`src/rtl/piso_serializer.sv`:
```
// piso_serializer: parallel-in/serial-out serializer with a one-word hold buffer; even parity bit per frame when PISO_PARITY_EN is defined
module piso_serializer #(
    parameter int WIDTH     = 8,
    parameter bit MSB_FIRST = 1'b1
) (
    input  logic             clk,
    input  logic             reset,
    input  logic [WIDTH-1:0] in_data,
    input  logic             load_valid,
    output logic             load_ready,
    output logic             serial_out,
    output logic             serial_valid,
    output logic             frame_start,
    output logic             frame_done
);
    localparam int CW = $clog2(WIDTH);
    localparam logic [1:0] IDLE  = 2'd0;
    localparam logic [1:0] SHIFT = 2'd1;
`ifdef PISO_PARITY_EN
    localparam logic [1:0] PARITY = 2'd2;
    logic par;
`endif
    logic [1:0]       state;
    logic [WIDTH-1:0] shreg;
    logic [WIDTH-1:0] hold;
    logic [WIDTH-1:0] shifted;
    logic [WIDTH-1:0] next_word;
    logic [CW-1:0]    bit_cnt;
    logic             hold_full;
    logic             accept;
    logic             last_bit;
    logic             frame_end;
    logic             take_next;
    logic             data_bit;

    // Handshake, frame boundaries and the outgoing bit, all decoded from the current state
    always_comb begin
        load_ready   = !hold_full && !reset;
        accept       = load_valid && load_ready;
        last_bit     = state == SHIFT && bit_cnt == CW'(WIDTH - 1);
        take_next    = hold_full || accept;
        next_word    = hold_full ? hold : in_data;
        shifted      = MSB_FIRST ? {shreg[WIDTH-2:0], 1'b0} : {1'b0, shreg[WIDTH-1:1]};
        serial_valid = state != IDLE;
        frame_start  = state == SHIFT && bit_cnt == '0;
`ifdef PISO_PARITY_EN
        frame_end    = state == PARITY;
        data_bit     = state == PARITY ? par : (MSB_FIRST ? shreg[WIDTH-1] : shreg[0]);
`else
        frame_end    = last_bit;
        data_bit     = MSB_FIRST ? shreg[WIDTH-1] : shreg[0];
`endif
        frame_done   = frame_end;
        serial_out   = serial_valid && data_bit;
    end

    // Frame sequencing: at a frame boundary take the hold word (or a bypassed new word), otherwise shift and park incoming words in hold
    always_ff @(posedge clk) begin
        if (reset) begin
            state     <= IDLE;
            shreg     <= '0;
            hold      <= '0;
            hold_full <= 1'b0;
            bit_cnt   <= '0;
`ifdef PISO_PARITY_EN
            par       <= 1'b0;
`endif
        end else if (state == IDLE || frame_end) begin
            bit_cnt <= '0;
            state   <= take_next ? SHIFT : IDLE;
            if (take_next) begin
                shreg     <= next_word;
                hold_full <= 1'b0;
`ifdef PISO_PARITY_EN
                par       <= ^next_word;
`endif
            end
        end else begin
            shreg   <= shifted;
            bit_cnt <= bit_cnt + CW'(1);
`ifdef PISO_PARITY_EN
            if (last_bit) state <= PARITY;
`endif
            if (accept) begin
                hold      <= in_data;
                hold_full <= 1'b1;
            end
        end
    end
endmodule
```
`config.mk`:
```
export PLATFORM = asap7
export DESIGN_NAME = piso_serializer
export DESIGN_NICKNAME = d
export VERILOG_FILES = /design/src/rtl/piso_serializer.sv
export SDC_FILE = /design/constraint.sdc
export NUM_CORES = 1
export LEC_CHECK = 0
export BUFFER_PORTS_ARGS = -buffer_cell BUFx2_ASAP7_75t_R
export CAP_MARGIN = 20
export CORE_AREA = 1 1 7 7.2
export CORNER = TC
export DETAILED_ROUTE_END_ITERATION = 12
export DIE_AREA = 0 0 8 8.2
export GPL_TIMING_DRIVEN = 0
export PLACE_DENSITY = 0.68
export SLEW_MARGIN = 20
export SYNTH_ARGS = -nofsm -noshare
export SYNTH_HDL_FRONTEND = slang
export SYNTH_SLANG_ARGS = --single-unit
```
`constraint.sdc`:
```
# times in ps, capacitances in fF
create_clock -name clk -period 280 [get_ports clk]
set_clock_uncertainty 20 [all_clocks]
set_input_delay 28 -clock clk [delete_from_list [all_inputs] [get_ports clk]]
set_output_delay 28 -clock clk [all_outputs]
set_load 5 [all_outputs]
```
After elaboration in Yosys (flattened, before gate mapping). Index checks and enable logic that the tools add are counted.

Bits in registers: 22. Logic and storage cells: 35. Output and inout bits: 5. Input bits: 11.

Bitwise gates (word level): 1. Equality and inequality tests: 3. $add $sub $neg: 1. Muxes and demuxes: 7. Reductions and logical operators: 17.

Operators with widths (number): 2-to-1 mux 8 bit (3); logical AND 1 bit (5); 2-to-1 mux 1 bit (4); AND reduction 2 bit (2); nonzero test 2 bit (2); OR reduction 2 bit (2); adder 3 x 1 -> 3 bit, second input constant (1); == test 3 bit, second input constant (1); zero test 3 bit (1); == test 2 x 1 -> 1 bit, second input constant (1); zero test 1 bit (2); zero test 2 bit (1); logical OR 1 bit (2); != test 2 bit, second input constant (1); inverter 1 bit (1).

Depth between registers and ports, before layout. Gate-level depths: netlist of run 1.

Depth after elaboration: 6. Gate-level depth with buffers: 6. Gate-level depth less buffers: 4.

Worst setup path after synthesis of run 1. Ideal clock, no wire load.

Path kind: flip-flop to flip-flop. Start point: reg bit_cnt[0]. End point: reg shreg[0]. Library setup time: 17.4 ps. Buffers on the path: 1. Data arrival time: 192.0 ps. Path slack: 50.6 ps. Period minus slack after synthesis: 229.4 ps. Required time: 242.6 ps. Stages on the path, launching flop included: 6. Path through: DFFHQNx1 -> OR3x2 -> AND2x4 -> BUFx12f -> NOR2x2 -> OA21x2.

Cells in the longest elaborated chain, start to end: 5.

Ends and longest elaborated chain: from (decl) (RTL line 28) `logic [CW-1:0] bit_cnt;`; from (signal assigned) (RTL line 80) `bit_cnt <= bit_cnt + CW'(1);`; == test 3 bit (RTL line 40) `last_bit = state == SHIFT && bit_cnt == CW'(WIDTH - 1);`; logical AND 1 bit (RTL line 40); logical OR 1 bit (RTL line 68) `end else if (state == IDLE || frame_end) begin`; inverter 1 bit (no source line); OR reduction 2 bit (no source line); to (signal assigned) (RTL line 72) `shreg <= next_word;`; to (signal assigned) (RTL line 79) `shreg <= shifted;`; to (decl) (RTL line 24) `logic [WIDTH-1:0] shreg;`.

Every way passes these cells. A chain may end at the register's enable or synchronous reset.

Worst setup path in the final report of run 1.
Start point: reg state[0]. End point: out frame_start.

Cells in the longest elaborated chain, start to end: 2.

Ends and longest elaborated chain: from (decl) (RTL line 23) `logic [1:0] state;`; from (signal assigned) (RTL line 70) `state <= take_next ? SHIFT : IDLE;`; == test 2 x 1 -> 1 bit (RTL line 45) `frame_start = state == SHIFT && bit_cnt == '0;`; logical AND 1 bit (RTL line 45); to (decl) (RTL line 13) `output logic frame_start,`.

Every way passes these cells.

==> results of run 1 <==
==> worst reg2reg max path, delay by kind of cell (launching register included) <==
family | cells | stage delay (ps)
compound gates | 1 | 21
buf+inv | 1 | 27
flops | 1 | 74
simple gates | 3 | 92
==> cells in the final DEF (no fill, tap or decap), drive strengths merged <==
| master | count |
|---|---|
| AND2 | 5 |
| INV | 11 |
| NAND2 | 9 |
| AND4 | 1 |
| AO21 | 9 |
| BUF | 33 |
| NOR2 | 12 |
| OA21 | 2 |
| AOI21 | 15 |
| OA31 | 7 |
| OAI21 | 1 |
| OR3 | 1 |
| XOR2 | 1 |
| OA211 | 8 |
| DFFHQN | 21 |
| AND3 | 3 |
==> layout make-up <==
class	count	share of cell area (%)
plain buffers	5	5.30
flip-flops and latches	21	30.9
inverters	11	2.87
well taps	44	6.48
clock buffers	4	2.14
multi-input cells	74	43.4
repair buffers	24	8.84
==> path summary, 6_finish.rpt <==
check                             start                     to  slack, ps
hold reg to reg    hold[7]$_SDFFE_PP0P_   hold[7]$_SDFFE_PP0P_         32
hold / removal               in_data[6]   hold[6]$_SDFFE_PP0P_          5
setup reg to reg  bit_cnt[0]$_SDFF_PP0_  shreg[0]$_SDFFE_PP0P_         35
setup / recovery  state[0]$_SDFFE_PP0P_            frame_start         20
==> synthesized netlist by cell type, drive strengths merged <==
cell / instances / share of area (%)
NOR2: 12 / 7.9
INV: 11 / 3.5
AOI21: 15 / 11
OA21: 2 / 1.2
AND3: 3 / 1.6
NAND2: 9 / 5.2
AND2: 5 / 3.0
OA31: 7 / 9.4
OR3: 1 / 0.62
AND4: 1 / 0.71
BUF: 5 / 6.4
OAI21: 1 / 0.71
DFFHQN: 21 / 37
XOR2: 1 / 0.98
OA211: 8 / 5.7
AO21: 9 / 4.9
==> registers in the layout, summed over array words and instances (netlist names) <==
name,count
bit_cnt,3
hold_full,1
state,1
hold,8
shreg,8
==> routing by layer <==
layer	up-vias	global-route usage [%]	share of wire, %
M1	435	-	-
M2	521	11.9	44
M3	35	9.04	45
M4	13	1.72	5.2
M5	0	2.45	4.8
M6	0	0	0
M7	-	0	0
==> cell families after synthesis <==
group,after synthesis
AND/OR/NAND/NOR,31
buffers and inverters,16
AO/OA/AOI/OAI,42
XOR/XNOR,1
flip-flops,21
==> stage by stage <==
stage | hold slack [ps] | utilization, % | setup WS (ps) | area, um^2 | power, uW
2_1_floorplan | 26.7 | - | 50.6 | 16.3 | 138
3_3_place_gp | 33.2 | 52.9 | 43.5 | 18.6 | 144
3_5_place_dp | 33.8 | 52.9 | 41.2 | 18.6 | 145
4_1_cts | 3.54 | 56.1 | 19.0 | 19.8 | 198
5_1_grt | 3.37 | 56.1 | 11.1 | 19.8 | 203
6_report | 4.59 | 56.1 | 19.7 | 19.8 | 197
==> report_power, final <==
part | internal, uW | switching [uW] | leakage [uW]
clock network | 26.0 | 27.6 | 0.000512
registers | 96.0 | 5.89 | 0.00469
logic | 21.6 | 19.6 | 0.0115
==> impl_metrics.csv, run 1 <==
group,metric,value,unit
status,status,"complete, no violations",
power_and_ir_drop,vdd_drop_max,3.27,mV
cells_and_area,layout-drive-gt1-share,48.2,%
clock_network,clkLatencyLatePin,48,ps
synthesis,syn_nets,122,
hold_path,hold_depth,5,
timing,final.setup.tns,0,ps
floorplanning,core,35.3,um^2
critical_path,cp.arrival,212,ps
critical_path,cpLargestDelayFamily,"flip-flops",
timing,finalCritPeriodShare,93.0,%
detailed_routing,drtIter0Drc,20,
critical_path,critPathMaxFanout,4,
clock_network,cts-resized-gates,0,
timing,period_needed,260,ps
detailed_routing,first_pass_iters,3,
detailed_routing,drcViolationCount,0,
timing,rsz0062_at_grt,"no",
cells_and_area,multiInputGateArea,8.60,um^2
synthesis,yosys_warnings,1,
critical_path,crit_buf_inv,2,
critical_path,path_class,"reg2out",
clock_network,numCtsBuffers,3,
global_routing,grt_pass1_wl,426,um
hold_path,hold_class,"in2reg",
critical_path,cp_slowest_cell,"DFFHQNx1",
placement,dpl.hpwl,188,um
clock_network,cts_hold_buf,10,
detailed_routing,dr_wl_m3,114,um
critical_path,r2r_cells,5,
timing,slew-limit-headroom,81.3,%
global_routing,grt_max_degree,13,
clock_network,clockBufferDepth,2,
floorplanning,dieArea,65.6,um^2
synthesis,synth_compound_area_share,32.6,%
synthesis,syn_avg_cell_area,0.147,um^2
detailed_routing,m4_length,13,um
clock_network,cts_tree,"done",
synthesis,syn-cell-area,16.3,um^2
clock_network,clk_pin_slew,38,ps
cells_and_area,syn_to_final_growth,21.1,%
timing,slew_violations,0,
critical_path,cp.depth,3,
synthesis,yosysSeqAreaShare,37.5,%
power_and_ir_drop,power.density,9940,mW/mm^2
floorplanning,row_count,22,
clock_network,cts_setup_buffers,0,
cells_and_area,final_cells,183,
detailed_routing,wl_per_cell,1.38,um
critical_path,end_kind,"primary output",
critical_path,cp_slowest_stage_delay,77,ps
critical_path,worstPathCellList,"INVx2, AND4x2, BUFx2",
synthesis,yosys.area_share.adder,0,%
timing,setup-violations-final,0,
cells_and_area,register_area,6.12,um^2
global_routing,track_usage,5.09,%
detailed_routing,antenna_left,0,
critical_path,worstPathRequired,232,ps
run,drv_cap,0,
synthesis,syn_inst,111,
floorplanning,io_pins,16,
clock_network,htree_levels,1,
placement,place.gp.congestion,0.472,
synthesis,synthSimpleGateAreaFrac,19.0,%
synthesis,ys_seq_elements,21,
synthesis,synth_comb_area_leader,"compound AO/OA/AOI/OAI gates",
detailed_routing,drt-total-wl,252,um
detailed_routing,vias,1004,
timing,report.final.hold_viol_count,0,
clock_network,cts_root_buffer,"BUFx2",
synthesis,synth_xor_area_share,0.981,%
placement,io_buffers,14,
timing,fmax,3840,MHz
detailed_routing,viasPerCell,5.49,
timing,tightestPinTransition,60.0,ps
global_routing,grt_pass1_vias,987,
cells_and_area,fin_nets,151,
cells_and_area,antennaDiodeCount,0,
detailed_routing,wl_m2,111,um
floorplanning,die_h,8.20,um
global_routing,gr-total-overflow,0,
floorplanning,dieWidth,8,um
synthesis,synth.distinct_cells,24,
clock_network,cts_sinks,21,
cells_and_area,nFillCells,180,
critical_path,startpoint_type,"flip-flop",
placement,dp.cells,169,
power_and_ir_drop,leakage,0.0167,uW
floorplanning,start_util,46.3,%
No activity file was read; power rests on OpenSTA's default activity.
==> run 2, diff against run 1 <==
--- a/config.mk
+++ b/config.mk
@@ -7,12 +7,13 @@
 export LEC_CHECK = 0
 export BUFFER_PORTS_ARGS = -buffer_cell BUFx2_ASAP7_75t_R
 export CAP_MARGIN = 20
-export CORE_AREA = 1 1 7 7.2
+export CORE_AREA = 1 1 6.5 6.7
 export CORNER = TC
 export DETAILED_ROUTE_END_ITERATION = 12
-export DIE_AREA = 0 0 8 8.2
+export DIE_AREA = 0 0 7.5 7.7
 export GPL_TIMING_DRIVEN = 0
-export PLACE_DENSITY = 0.68
+export PLACE_DENSITY = 0.78
+export REMOVE_ABC_BUFFERS = 1
 export SLEW_MARGIN = 20
 export SYNTH_ARGS = -nofsm -noshare
 export SYNTH_HDL_FRONTEND = slang
==> run 2 against run 1 <==
Critical path type is now reg2reg; worst hold slack worse by 0.53 ps; critical endpoint is now shreg[6]$_SDFFE_PP0P_; via count is 0.60% lower; largest cell class unchanged; die area is 12% lower; critical path depth is 2 higher; wire length is 12% lower; first-iteration DRC count is 70% lower; sequential share of layout area is 1.5 points higher; combinational power is 9.7% lower; maximum frequency is 1.2% lower; largest power group unchanged; sequential cell count stayed put; power is 1.8% lower.
==> impl_metrics.csv, run 2 (same netlist as run 1, synthesis figures left out) <==
group,metric,value,unit
clock_network,cts_root_buffer,"BUFx2",
timing,setup-violations-final,0,
critical_path,rrSetupSlack,16,ps
critical_path,r2r-start,"hold_full$_SDFFE_PP0P_",
hold_path,hold_path_end,"hold[3]$_SDFFE_PP0P_",
critical_path,r2r_cells,5,
detailed_routing,drcViolationCount,0,
detailed_routing,drt-total-wl,223,um
hold_path,hold_depth,5,
placement,post_dp_cell_area,17.6,um^2
critical_path,end_kind,"flip-flop",
power_and_ir_drop,leakage,0.0152,uW
critical_path,startpoint_type,"flip-flop",
floorplanning,start_util,55.5,%
cells_and_area,layout-drive-gt1-share,47.4,%
timing,slew-limit-headroom,67.6,%
cells_and_area,syn_to_final_growth,15.7,%
cells_and_area,final_common_cell,"BUFx2",
detailed_routing,viasPerCell,5.64,
cells_and_area,stdcell_area,18.9,um^2
clock_network,htree_levels,1,
timing,period_needed,264,ps
critical_path,critPathMaxFanout,18,
floorplanning,io_pins,16,
global_routing,track_usage,5.23,%
detailed_routing,first_pass_iters,2,
cells_and_area,largestRegisters,"hold (8), shreg (8), bit_cnt (3)",
critical_path,worstPathRequired,298,ps
timing,fmax,3790,MHz
global_routing,gr-total-overflow,0,
clock_network,cts_tree,"done",
critical_path,r2r-end,"shreg[6]$_SDFFE_PP0P_",
detailed_routing,drtIter0Drc,6,
critical_path,cp.arrival,281,ps
hold_path,hold_class,"in2reg",
timing,final.setup.tns,0,ps
global_routing,grt_pass1_vias,998,
floorplanning,dieArea,57.8,um^2
detailed_routing,vias,998,
global_routing,grt_max_degree,19,
placement,io_buffers,15,
hold_path,min_from,"in_data[3]",
cells_and_area,fin_nets,149,
power_and_ir_drop,vdd_drop_max,4.63,mV
detailed_routing,antenna_left,0,
placement,place.gp.congestion,0.461,
detailed_routing,wl_per_cell,1.26,um
clock_network,clockBufferDepth,2,
run,drv_cap,0,
floorplanning,dieWidth,7.50,um
placement,dpl.hpwl,158,um
timing,finalCritPeriodShare,94.1,%
timing,tightestPinTransition,104,ps
timing,slew_violations,0,
timing,rsz0062_at_grt,"no",
floorplanning,row_count,20,
critical_path,path_class,"reg2reg",
global_routing,grt_pass1_wl,396,um
clock_network,clkLatencyLatePin,48,ps
status,status,"complete, no violations",
floorplanning,core,29.5,um^2
clock_network,numCtsBuffers,3,
clock_network,cts_sinks,21,
timing,report.final.hold_viol_count,0,
clock_network,clk_pin_slew,39,ps
cells_and_area,final_cell_mix,"BUFx2, DFFHQNx1, AOI21x1",
cells_and_area,antennaDiodeCount,0,
power_and_ir_drop,power.density,10200,mW/mm^2
floorplanning,die_h,7.70,um
## run 2: area by class of cell
type / count / area, um^2
Fill cell: 155 / 10.5
Multi-Input combinational cell: 74 / 8.60
Sequential cell: 21 / 6.12
Timing Repair Buffer: 27 / 2.03
Tap cell: 40 / 1.17
Inverter: 11 / 0.569
Clock buffer: 4 / 0.423
## run 2: worst max path at each step
stage / to / slack [ps] / cells after the start / from
detailed placement: shreg[5]$_SDFFE_PP0P_ / 9 / 4 / hold_full$_SDFFE_PP0P_
CTS: shreg[5]$_SDFFE_PP0P_ / 9 / 4 / hold_full$_SDFFE_PP0P_
floorplan: shreg[1]$_SDFFE_PP0P_ / 27 / 4 / hold_full$_SDFFE_PP0P_
finish: shreg[6]$_SDFFE_PP0P_ / 16 / 5 / hold_full$_SDFFE_PP0P_
global route: shreg[6]$_SDFFE_PP0P_ / 8 / 5 / hold_full$_SDFFE_PP0P_
global placement: shreg[5]$_SDFFE_PP0P_ / 11 / 4 / hold_full$_SDFFE_PP0P_
## run 2: layer usage
metal / vias to the layer above / track usage, % / wire (um)
M1: 431 / - / -
M2: 528 / 11.5 / 96
M3: 29 / 10.1 / 105
M4: 10 / 1.91 / 14
M5: 0 / 2.00 / 7
M6: 0 / 0 / 0
M7: - / 0 / 0
## run 2: worst max-delay path: stages (launching register included)
cell and delay [ps]:
DFFHQNx1 66, INVx2 37, AO21x2 60, BUFx3 33
NOR2x2 9, OA31x2 26
## run 2: timing repair
item                       in CTS  in global routing
hold endpoints to repair        8                  0
setup buffers                   0                  4
hold buffers                    8                  0
setup endpoints to repair       0                  5
resized for setup               0                  0
## run 2: per-stage QoR
step	util, %	power [uW]	instances	setup slack (ps)	hold slack (ps)
4_1_cts	63.0	192	173	8.50	4.27
2_1_floorplan	-	132	106	26.5	13.8
6_report	64.2	193	177	16.5	4.06
3_5_place_dp	59.6	140	161	8.51	34.1
3_3_place_gp	59.6	140	161	10.7	33.2
5_1_grt	64.2	199	177	7.60	3.71
## run 2: power breakdown
part,internal (uW),total (uW),switching [uW]
Combinational,18.7,37.3,18.6
Sequential,96.0,102,5.91
Clock,26.0,54.0,28.0
Total,141,193,52.5
==> run 3, diff against run 2 <==
--- a/config.mk
+++ b/config.mk
@@ -5,15 +5,17 @@
 export SDC_FILE = /design/constraint.sdc
 export NUM_CORES = 1
 export LEC_CHECK = 0
+export ABC_AREA = 1
 export BUFFER_PORTS_ARGS = -buffer_cell BUFx2_ASAP7_75t_R
 export CAP_MARGIN = 20
 export CORE_AREA = 1 1 6.5 6.7
 export CORNER = TC
 export DETAILED_ROUTE_END_ITERATION = 12
 export DIE_AREA = 0 0 7.5 7.7
-export GPL_TIMING_DRIVEN = 0
-export PLACE_DENSITY = 0.78
+export GPL_TIMING_DRIVEN = 1
+export PLACE_DENSITY = 0.79
 export REMOVE_ABC_BUFFERS = 1
+export SETUP_SLACK_MARGIN = 20.0
 export SLEW_MARGIN = 20
 export SYNTH_ARGS = -nofsm -noshare
 export SYNTH_HDL_FRONTEND = slang
==> run 3 against run 2 <==
Sequential share of layout area is 2.8 points lower; count of clock-buffer cells in the layout stayed put; utilization increased by 6.2 points; wire length increased by 19%; synthesized area increased by 1.2%; via count grew 17%; setup slack improved by 11 ps.
==> impl_metrics.csv, run 3 <==
group,metric,value,unit
floorplanning,die_h,7.70,um
detailed_routing,wl_per_cell,1.33,um
timing,slew-limit-headroom,71.6,%
detailed_routing,vias,1168,
floorplanning,dieArea,57.8,um^2
clock_network,cts_root_buffer,"BUFx2",
timing,worst_slack,27.4,ps
timing,rsz0062_at_grt,"no",
synthesis,ys_seq_elements,21,
critical_path,path_class,"reg2out",
global_routing,grt_pass1_wl,480,um
synthesis,syn-cell-area,16.5,um^2
clock_network,clk_pin_slew,38,ps
clock_network,numCtsBuffers,3,
detailed_routing,first_pass_iters,2,
clock_network,cts_tree,"done",
synthesis,synth.distinct_cells,22,
timing,finalCritPeriodShare,90.2,%
global_routing,track_usage,6.31,%
clock_network,clockBufferDepth,2,
clock_network,htree_levels,1,
power_and_ir_drop,vdd_drop_max,5.13,mV
detailed_routing,drtIter0Drc,23,
global_routing,grt_pass1_vias,1193,
cells_and_area,antennaDiodeCount,0,
detailed_routing,drcViolationCount,0,
placement,io_buffers,15,
detailed_routing,dr_wl_m3,132,um
hold_path,hold_depth,3,
cells_and_area,nFillCells,136,
power_and_ir_drop,leakage,0.0172,uW
timing,period_needed,253,ps
synthesis,synth_top_area_share,37.0,%
synthesis,syn_inst,118,
floorplanning,row_count,20,
clock_network,cts_sinks,21,
floorplanning,start_util,56.2,%
global_routing,grt_max_degree,17,
cells_and_area,fin_nets,172,
cells_and_area,multiInputGateArea,8.92,um^2
detailed_routing,viasPerCell,5.84,
cells_and_area,register_area,6.12,um^2
synthesis,netlist_top_cells_area,"DFFHQNx1, AOI21x1, AOI211x1",
placement,post_dp_cell_area,18.4,um^2
clock_network,clkLatencyLatePin,48,ps
hold_path,hold_path_end,"shreg[0]$_SDFFE_PP0P_",
critical_path,r2r_cells,6,
detailed_routing,m4_length,21,um
hold_path,min_from,"load_valid",
placement,pre_cts_ws,37.0,ps
critical_path,r2r-end,"shreg[3]$_SDFFE_PP0P_",
run,drv_cap,0,
synthesis,yosysSeqAreaShare,37.0,%
floorplanning,io_pins,16,
hold_path,hold_class,"in2reg",
critical_path,cp.arrival,205,ps
timing,report.final.hold_viol_count,0,
cells_and_area,syn_to_final_growth,25.3,%
placement,place.gp.congestion,0.480,
synthesis,synth_commonest_cells,"AOI21x1, DFFHQNx1, NOR2x1",
detailed_routing,wl_m2,102,um
critical_path,rrSetupSlack,29,ps
placement,dpl.hpwl,196,um
timing,setup-violations-final,0,
timing,tightestPinTransition,91.0,ps
critical_path,end_kind,"primary output",
cells_and_area,stdcell_area,20.7,um^2
critical_path,critPathMaxFanout,3,
cells_and_area,largestRegisters,"hold (8), shreg (8), bit_cnt (3)",
critical_path,r2r-start,"bit_cnt[2]$_SDFF_PP0_",
floorplanning,core,29.5,um^2
cells_and_area,layout-drive-gt1-share,38.1,%
timing,fmax,3960,MHz
status,status,"complete, no violations",
global_routing,gr-total-overflow,0,
synthesis,syn_avg_cell_area,0.140,um^2
floorplanning,dieWidth,7.50,um
detailed_routing,antenna_left,0,
synthesis,synth.most_common_cell,"AOI21x1",
critical_path,startpoint_type,"flip-flop",
power_and_ir_drop,power.density,8530,mW/mm^2
synthesis,yosys_warnings,1,
synthesis,yosys.area.top_type,"DFFHQNx1",
timing,slew_violations,0,
cells_and_area,final_cell_mix,"BUFx2, AOI21x1, DFFHQNx1, BUFx3, NOR2x1",
synthesis,ys.flop_type,"DFFHQNx1",
synthesis,ys_async_sr_fraction,0,%
detailed_routing,drt-total-wl,265,um
timing,fin_hold_ws,3.10,ps
cells_and_area,final_common_cell,"BUFx2",
critical_path,worstPathRequired,232,ps
-- run 3: changes by cell type after synthesis, moves of 4 or more --
cell / before / now
OA31x2: 7 / 0
OAI21x1: 1 / 8
OR3x1: 0 / 4
OA211x2: 8 / 0
NAND2x1: 8 / 4
AOI211x1: 0 / 8
AOI21x1: 15 / 24
-- run 3: final cells by class --
class	instances	area share, %
Clock buffer	4	1.41
Inverter	9	2.39
Timing Repair Buffer	46	18.0
Multi-Input combinational cell	80	43.0
Tap cell	40	5.63
Sequential cell	21	29.5
-- run 3: worst max path at each step --
stage / start / depth (start not counted) / to / slack, ps
finish: state[0]$_SDFFE_PP0P_ / 4 / frame_start / 27
global route: state[0]$_SDFFE_PP0P_ / 4 / frame_start / 21
CTS: bit_cnt[1]$_SDFF_PP0_ / 4 / frame_done / 20
detailed placement: bit_cnt[2]$_SDFF_PP0_ / 6 / shreg[3]$_SDFFE_PP0P_ / 37
global placement: bit_cnt[2]$_SDFF_PP0_ / 6 / shreg[6]$_SDFFE_PP0P_ / 42
floorplan: state[0]$_SDFFE_PP0P_ / 4 / hold[0]$_SDFFE_PP0P_ / -5
-- run 3: logic make-up (layout without fill, tap and decap cells) --
family          after synthesis  in the layout  synth area share, %
compound gates               50             50                 36.5
buf+inv                      17             59                 9.07
flops                        21             21                 37.0
simple gates                 30             30                 17.4
-- run 3: what timing repair did --
item	CTS	global route
resized for setup	4	3
endpoints found under the hold margin	16	0
cloned	0	0
hold buffers	17	0
endpoints found under the setup margin	2	3
setup buffers	4	3
-- run 3: worst max-delay path: stages, from the launching register on --
cell,delay (ps)
DFFHQNx1,66
BUFx6f,24
INVx1,12
AND4x1,30
BUFx3,24
-- run 3: report_power, final --
part           internal [uW]  switching (uW)  leakage (uW)  total [uW]
Clock                   14.6            28.0      0.000273        42.6
Combinational           16.6            20.7        0.0122        37.3
Sequential              93.7            3.27       0.00466        97.0
Total                    125            51.9        0.0172         177
-- run 3: routing by layer --
metal	share of wire, %	vias to the layer above	GRT usage [%]
M7	0	-	0
M6	0	0	0
M5	3.0	0	2.30
M4	7.9	11	2.19
M3	50	54	12.6
M2	38	614	13.7
M1	-	489	-
-- run 3: per-stage QoR --
step           TNS [ps]  utilization, %  instances  total power [uW]
2_1_floorplan     -40.9               -        110               123
3_3_place_gp          0            62.5        172               132
3_5_place_dp          0            62.5        172               132
4_1_cts               0            69.3        197               176
5_1_grt               0            70.4        200               181
6_report              0            70.4        200               177
